[config.mk]
export PLATFORM = ihp-sg13g2
export DESIGN_NAME = lc3_int_ctrl
export DESIGN_NICKNAME = d
export VERILOG_FILES = /design/src/rtl/lc3_int_ctrl.sv
export SDC_FILE = /design/constraint.sdc
export NUM_CORES = 1
export LEC_CHECK = 0
export ABC_AREA = 1
export BUFFER_PORTS_ARGS = -buffer_cell sg13g2_buf_2
export CAP_MARGIN = 15
export CORE_MARGIN = 25
export CORE_UTILIZATION = 45
export CTS_CLUSTER_SIZE = 7
export DETAILED_ROUTE_END_ITERATION = 8
export PLACE_DENSITY = 0.78
export SETUP_SLACK_MARGIN = 0.2
export SYNTH_ARGS = -nofsm -noshare
export SYNTH_HDL_FRONTEND = slang
export SYNTH_SLANG_ARGS = --single-unit
[constraint.sdc]
create_clock -name clk -period 1.9 [get_ports clk]
set_input_delay 0.38 -clock clk [delete_from_list [all_inputs] [get_ports clk]]
set_output_delay 0.38 -clock clk [all_outputs]
set_load 0.05 [all_outputs]
[src/rtl/lc3_int_ctrl.sv]
// Multi-source interrupt controller for the LC-3: per-source edge latching,
// priority arbitration against PSR priority, and an offer/ack handshake to control.
module lc3_int_ctrl #(
    parameter int          NUM_SRC  = 4,
    parameter int          PRIO_W   = 3,
    parameter int          VEC_W    = 8,
    parameter logic [15:0] VEC_BASE = 16'h0100,
    parameter int          IDX_W    = (NUM_SRC > 1) ? $clog2(NUM_SRC) : 1
) (
    input  logic                      clk,
    input  logic                      rst,
    input  logic [NUM_SRC-1:0]        irq,
    input  logic [NUM_SRC-1:0]        src_en,
    input  logic [NUM_SRC*PRIO_W-1:0] src_prio,
    input  logic [NUM_SRC*VEC_W-1:0]  src_vec,
    input  logic [PRIO_W-1:0]         psr_prio,
    input  logic                      int_ack,
    input  logic                      clr_en,
    input  logic [IDX_W-1:0]          clr_idx,
    output logic                      int_o,
    output logic [15:0]               int_vec,
    output logic [PRIO_W-1:0]         int_prio,
    output logic [IDX_W-1:0]          int_src,
    output logic [NUM_SRC-1:0]        pend,
    output logic [NUM_SRC-1:0]        ovf
);

    typedef enum logic [1:0] {IDLE, OFFER, RECOVER} state_t;

    state_t               state;
    logic [NUM_SRC-1:0]   irq_q;
    logic [NUM_SRC-1:0]   edge_det;
    logic [NUM_SRC-1:0]   clr_hit;
    logic [NUM_SRC-1:0]   ack_hit;
    logic [NUM_SRC-1:0]   elig;
    logic [NUM_SRC-1:0]   pend_next;
    logic [NUM_SRC-1:0]   ovf_next;

    logic                 win_found;
    logic [IDX_W-1:0]     win_idx;
    logic [PRIO_W-1:0]    win_prio;
    logic [VEC_W-1:0]     win_vec;
    logic [15:0]          win_vec_ext;

    generate
        for (genvar gi = 0; gi < NUM_SRC; gi++) begin : g_src
            assign edge_det[gi] = irq[gi] & ~irq_q[gi];
            // Out-of-range clear indices simply match no source.
            assign clr_hit[gi]  = clr_en && (int'(clr_idx) == gi);
            assign ack_hit[gi]  = (state == OFFER) && int_ack && (int'(int_src) == gi);
            assign elig[gi]     = pend[gi] & src_en[gi] &
                                  (src_prio[gi*PRIO_W +: PRIO_W] > psr_prio);

            // A new edge always wins over a same-cycle clear or ack.
            always_comb begin
                pend_next[gi] = pend[gi];
                ovf_next[gi]  = ovf[gi];
                if (edge_det[gi]) begin
                    pend_next[gi] = 1'b1;
                    if (pend[gi] && !clr_hit[gi] && !ack_hit[gi])
                        ovf_next[gi] = 1'b1;
                end else if (clr_hit[gi]) begin
                    pend_next[gi] = 1'b0;
                    ovf_next[gi]  = 1'b0;
                end else if (ack_hit[gi]) begin
                    pend_next[gi] = 1'b0;
                end
            end
        end
    endgenerate

    // Strict '>' keeps the lowest index on priority ties.
    always_comb begin
        win_found = 1'b0;
        win_idx   = '0;
        win_prio  = '0;
        win_vec   = '0;
        for (int i = 0; i < NUM_SRC; i++) begin
            if (elig[i] && (!win_found || (src_prio[i*PRIO_W +: PRIO_W] > win_prio))) begin
                win_found = 1'b1;
                win_idx   = IDX_W'(i);
                win_prio  = src_prio[i*PRIO_W +: PRIO_W];
                win_vec   = src_vec[i*VEC_W +: VEC_W];
            end
        end
        win_vec_ext              = '0;
        win_vec_ext[VEC_W-1:0]   = win_vec;
    end

    always_ff @(posedge clk or negedge rst) begin
        if (!rst) begin
            irq_q    <= '0;
            pend     <= '0;
            ovf      <= '0;
            state    <= IDLE;
            int_o    <= 1'b0;
            int_vec  <= '0;
            int_prio <= '0;
            int_src  <= '0;
        end else begin
            irq_q <= irq;
            pend  <= pend_next;
            ovf   <= ovf_next;
            case (state)
                IDLE: begin
                    if (win_found) begin
                        int_src  <= win_idx;
                        int_prio <= win_prio;
                        int_vec  <= VEC_BASE | win_vec_ext;
                        int_o    <= 1'b1;
                        state    <= OFFER;
                    end
                end
                OFFER: begin
                    if (int_ack) begin
                        int_o <= 1'b0;
                        state <= RECOVER;
                    end else if (!elig[int_src]) begin
                        int_o <= 1'b0;
                        state <= IDLE;
                    end
                end
                RECOVER: begin
                    // One quiet cycle so control sees the updated PSR priority.
                    state <= IDLE;
                end
                default: begin
                    int_o <= 1'b0;
                    state <= IDLE;
                end
            endcase
        end
    end

endmodule

# --- Yosys cells after proc, flatten, opt, wreduce, memory -nomap -nowiden ---
# Index checks and enable logic that the tools add are counted.
totals:
  rom_bits: 0
  wordCells: 154
  latchBits: 0
  mem_bits_rw: 0
  memories: 0
  ff_bits: 29
  output_inout_bits: 30
op_classes:
  n_reduce_logical: 52
  bitwise: 17
  magnitude_cmp: 8
  n_eq_ne: 14
  n_mux: 49
  div: 0
  add_sub_neg: 0
  multipliers: 0
  n_shift: 0
op_table:
  columns: ["cell", "count"]
  rows:
  - ["1-bit two-way mux", 33]
  - ["8-bit two-way mux", 4]
  - ["3-bit greater-than comparator", 7]
  - ["1-bit logical AND", 20]
  - ["1-bit AND", 12]
  - ["3-bit two-way mux", 4]
  - ["2-bit AND reduction", 6]
  - ["3-bit nonzero test", 4]
  - ["1-bit logical NOT", 11]
  - ["2-bit equality test (second input constant)", 5]
  - ["2-bit two-way mux", 5]
  - ["2-bit by 1-bit != test with 1-bit output (second input constant)", 4]
  - ["2-bit nonzero test", 4]
  - ["2-bit by 1-bit equality test with 1-bit output (second input constant)", 3]
  - ["2-bit logical NOT", 3]
  - ["1-bit NOT", 5]
  - ["2-bit one-hot mux with 2 select lines", 1]
  - ["1-bit logical OR", 3]
  - ["2-bit by 3-bit less-than comparator with 1-bit output (second input constant)", 1]
  - ["3-bit != test (second input constant)", 1]
  - ["1-bit one-hot mux with 3 select lines", 1]
  - ["3-bit AND reduction", 1]
  - ["1-bit binary-select mux with 2-bit select", 1]
  - ["2-bit != test (second input constant)", 1]

# --- Logic depth before layout (Yosys ltp) ---
logic_depth:
  word_depth: 17
  ltp_mapped: 28
  mapped_depth_nobuf: 27

# --- Worst setup path before layout ---
# OpenSTA, ideal clock, no wires.
synth_path:
  path_kind: "input -> register"
  startpoint: "input src_prio[0]"
  endpoint: "register int_vec[1]"
  setup_ps: 118
  slack_ps: -103
  path_buffers: 2
  required_ps: 1782
  arrival_ps: 1886
  path_stages: 28
  cell_sequence: "inv_1 -> nor2_1 -> nand2_1 -> nand2_2 -> nand3_1 -> nor2b_1 -> nor2_1 -> nand2_1 -> nand2_2 -> nand2_2 -> buf_8 -> nand2b_2 -> nand3_1 -> nand2_1 -> nand2_1 -> nand2_2 -> nand2_2 -> nand2_1 -> nand2_2 -> nor2b_1 -> nor2_1 -> nand2_1 -> nand2_2 -> nand2_2 -> buf_8 -> nand2_1 -> nand3_1 -> nand2_1"
synth_via:
  elab_chain_cells: 16
synth_lines:
  columns: ["item", "line", "source"]
  rows:
  - ["from (decl)", "14", "input logic [NUM_SRC*PRIO_W-1:0] src_prio,"]
  - ["3-bit greater-than comparator", "52", "(src_prio[gi*PRIO_W +: PRIO_W] > psr_prio);"]
  - ["1-bit AND", "51", "assign elig[gi] = pend[gi] & src_en[gi] &"]
  - ["3-bit two-way mux or 1-bit two-way mux (tied branches)", "79", "if (elig[i] && (!win_found || (src_prio[i*PRIO_W +: PRIO_W] > win_prio))) begin"]
  - ["3-bit greater-than comparator or 1-bit logical NOT (tied branches)", "79", null]
  - ["1-bit logical OR", "79", null]
  - ["1-bit logical AND", "79", null]
  - ["3-bit two-way mux or 1-bit two-way mux (tied branches)", "79", null]
  - ["3-bit greater-than comparator or 1-bit logical NOT (tied branches)", "79", null]
  - ["1-bit logical OR", "79", null]
  - ["1-bit logical AND", "79", null]
  - ["3-bit two-way mux or 1-bit two-way mux (tied branches)", "79", null]
  - ["3-bit greater-than comparator or 1-bit logical NOT (tied branches)", "79", null]
  - ["1-bit logical OR", "79", null]
  - ["1-bit logical AND", "79", null]
  - ["1-bit two-way mux", "79", null]
  - ["2-bit AND reduction (no source line)", null, null]
  - ["to (signal assigned)", "109", "int_vec <= VEC_BASE | win_vec_ext;"]
  - ["to (decl)", "21", "output logic [15:0] int_vec,"]
# Several ways; a longest one is shown, not always the timed one.
# A chain may end at the register's enable or synchronous reset.

# --- Worst setup path after layout ---
layout_path:
  startpoint: "input src_en[0]"
  endpoint: "register int_vec[4]"
layout_via:
  elab_chain_cells: 16
layout_lines:
  columns: ["item", "line", "source"]
  rows:
  - ["from (decl)", "13", "input logic [NUM_SRC-1:0] src_en,"]
  - ["1-bit AND (*) (2 in series)", "51", null]
  - ["3-bit two-way mux or 1-bit two-way mux (tied branches)", "79", null]
  - ["3-bit greater-than comparator or 1-bit logical NOT (tied branches)", "79", null]
  - ["1-bit logical OR", "79", null]
  - ["1-bit logical AND", "79", null]
  - ["3-bit two-way mux or 1-bit two-way mux (tied branches)", "79", null]
  - ["3-bit greater-than comparator or 1-bit logical NOT (tied branches)", "79", null]
  - ["1-bit logical OR", "79", null]
  - ["1-bit logical AND", "79", null]
  - ["3-bit two-way mux or 1-bit two-way mux (tied branches)", "79", null]
  - ["3-bit greater-than comparator or 1-bit logical NOT (tied branches)", "79", null]
  - ["1-bit logical OR", "79", null]
  - ["1-bit logical AND", "79", null]
  - ["1-bit two-way mux", "79", null]
  - ["2-bit AND reduction (no source line)", null, null]
# Mark *: on every way between the ends. The rest lies on a longest branch, timed or not.

==> results_dict.tcl <==
set metrics [dict create \
    outcome "finished, violations left" \
    violations "setup timing" \
    final_nets 508 \
    drv_fanout 0 \
    start_util 0.466 \
    startpoint "src_en[0]" \
    relSlewSlack 0.927 \
    fmax_mhz 476 \
    powerDensity_mw_per_mm2 479 \
    min_period_over_period 1.11 \
    worst_clock_skew_ns 0.00308 \
    fin_util 0.695 \
    start_kind "input pin" \
    hold_path_class "input pin to flip-flop" \
    core_area_mm2 0.00768 \
    wirelength_mm 10.7 \
    cp.required_ns 2.00 \
    yosysSeqAreaShare 0.397 \
    clkSinkCount 29 \
    gp_congestion 0.522 \
    post-route-worst-setup-slack_ns -0.201 \
    grt_antenna_before_repair 0 \
    cap_violations 0 \
    r2r_end "int_vec[4]" \
    grt_pass1_wl_mm 15.1 \
    portBuffers 83 \
    power.static_leakage_nw 183 \
    clock_latency_ns 0.21 \
    worst-path-max-fanout 8 \
    r2r_slack_ns -0.18 \
    pin_count 91 \
    fin_crit_ns 2.10 \
    die-area_mm2 0.0194 \
    ant_nets 0 \
    clk_path_buf_depth 2 \
    die_h_um 139 \
    viasPerCell 5.52 \
    synth_cell_types 23 \
    firstDrtPassIters 4 \
    synth_top_area_share 0.397 \
    synth_common_cells "nand2_1, nand3_1, inv_1" \
    cp.arrival_ns 2.20 \
    r2r_cells 26 \
    cts_max_level 3 \
    peakVddDrop_mv 6.84 \
    end_kind "flip-flop" \
    core.rowCount 23 \
    drt-initial-drc-count 218 \
    syn_area_mm2 0.00358 \
    whs_ns 0.257 \
    worstSetupPathType "input pin to flip-flop" \
    syn_inst 290 \
    tightest_slew_ns 0.182 \
    syn_avg_cell_area_um2 12.3 \
    drv_slew 0 \
    dr_total_vias 2472 \
    reg2reg_from "pend[0]" \
    grt_max_degree 9 \
    first_global_vias 2387 \
    ys.flop_type "dfrbpq_1" \
    setup_viol 13 \
    drc_errors 0 \
    dp_hpwl_mm 8.31 \
    holdPathStages 1 \
    wl_per_cell_um 23.9 \
    rsz0062_at_grt "true" \
    cts_tree "built" \
    die_w_um 139 \
    area_growth_pct 49.1 \
    fill_cells 397 \
    crit_end "int_vec[4]" \
    overflow 0 \
    grt_util_all_layers 0.0698 \
    clk_pin_slew_worst_paths_ns 0.04 \
    hold_viol 0 \
    yosysMostFrequentCell "nand2_1" \
    yosysTopAreaCell "dfrbpq_1" \
    layout-drive-gt1-share 0.344 \
    diodes 0 \
    taps 0 \
    cts_buffers 9 \
    ys_ff_latch 29 \
    root_buffer "buf_4" \
    ys_warn_count 1 \
    postCtsHoldBufs 0 \
    yosys-top-cells-area "dfrbpq_1, nand2_1, nand3_1, a21oi_1, inv_1" \
]
## critical path: stages
cell and delay (ns):
buf_16 0.05, nand2_2 0.05, a21oi_2 0.09, nand3_1 0.15, nor2b_1 0.10, nor2_2 0.05
nand2_2 0.04, nand2_2 0.08, buf_1 0.09, nand3_1 0.05, nand2_2 0.08, nand2_1 0.05
nand2_1 0.07, nand2_2 0.04, nand2_2 0.08, nand2_2 0.08, nand2_2 0.06, nand2_2 0.06
nor2_2 0.04, nor2_2 0.06, nand2_2 0.05, nand2_2 0.05, nand2_2 0.08, buf_8 0.11
nand2_2 0.04, nand3_1 0.09, nand2_1 0.04
## routing by layer
metal   vias to the layer above  track usage  wire length [um]  share of wire
Metal2                     1090        0.197              6170           0.58
Metal5                        -            0                 0              0
Metal4                        0            0               519          0.049
Metal1                     1277            -                 -              -
Metal3                      105       0.0939              4000           0.37
## power breakdown
| group | switching [mW] | total, mW | internal (mW) |
|---|---|---|---|
| sequential | 0.0861 | 1.18 | 1.10 |
| combinational | 0.696 | 1.05 | 0.354 |
| clock | 0.143 | 0.320 | 0.177 |
| total | 0.925 | 2.55 | 1.63 |
## cells by family after synthesis
| logic type | Yosys count | synth area share |
|---|---|---|
| AOI/OAI and AO/OA | 39 | 0.109 |
| buffers and inverters | 51 | 0.0968 |
| other | 1 | 0.00203 |
| and+or+nand+nor | 170 | 0.395 |
| DFF | 29 | 0.397 |
## stage by stage
stage / TNS (ns) / worst slack, ns / instance area [um^2] / cells / power (mW)
floorplan: -1.04 / -0.0982 / 3700 / 296 / 1.82
global placement: -3.09 / -0.265 / 4740 / 417 / 2.16
detailed placement: -4.59 / -0.388 / 4740 / 417 / 2.18
CTS: -1.13 / -0.125 / 5160 / 442 / 2.53
global route: -4.31 / -0.360 / 5340 / 448 / 2.68
finish: -2.28 / -0.201 / 5340 / 448 / 2.55
## how the worst min path moves through the flow
| stage | end | slack (ns) | from |
|---|---|---|---|
| 4_1_cts | irq_q[0] | 0.25 | irq[0] |
| 3_5_place_dp | int_vec[8] | 0.28 | int_vec[8] |
| 3_3_place_gp | int_vec[8] | 0.28 | int_vec[8] |
| 2_1_floorplan | int_o | 0.27 | state[0] |
| 5_1_grt | irq_q[0] | 0.24 | irq[0] |
| 6_report | irq_q[0] | 0.26 | irq[0] |
## final cells by class
class / instances / area (um^2) / share of cell area
Clock inverter: 3 / 16.3 / 0.00306
Tie cell: 7 / 50.8 / 0.00952
Multi-Input combinational cell: 209 / 1940 / 0.363
Clock buffer: 9 / 131 / 0.0245
Sequential cell: 29 / 1420 / 0.266
Timing Repair Buffer: 156 / 1550 / 0.290
Inverter: 35 / 229 / 0.0428
## state kept, by name, summed over array words and instances (netlist names)
name	count
ovf	4
pend	4
int_vec	9
state	2
int_o	1
int_prio	3
irq_q	4
int_src	2
## what timing repair did
| item | in CTS | in global routing |
|---|---|---|
| setup buffers | 13 | 6 |
| resized for setup | 26 | 18 |
| setup endpoints to repair | 13 | 14 |
| pin swaps | 20 | 16 |
## layout by cell type (no fill, tap or decap), drive strengths merged
| cell | instances |
|---|---|
| a21oi | 24 |
| a221oi | 3 |
| a22oi | 8 |
| and2 | 1 |
| and3 | 1 |
| buf | 165 |
| dfrbpq | 29 |
| inv | 38 |
| nand2 | 81 |
| nand2b | 6 |
| nand3 | 56 |
| nand4 | 2 |
| nor2 | 12 |
| nor2b | 8 |
| nor3 | 3 |
| o21ai | 4 |
| tielo | 7 |
Note: power is estimated with default switching activity, not from simulation.
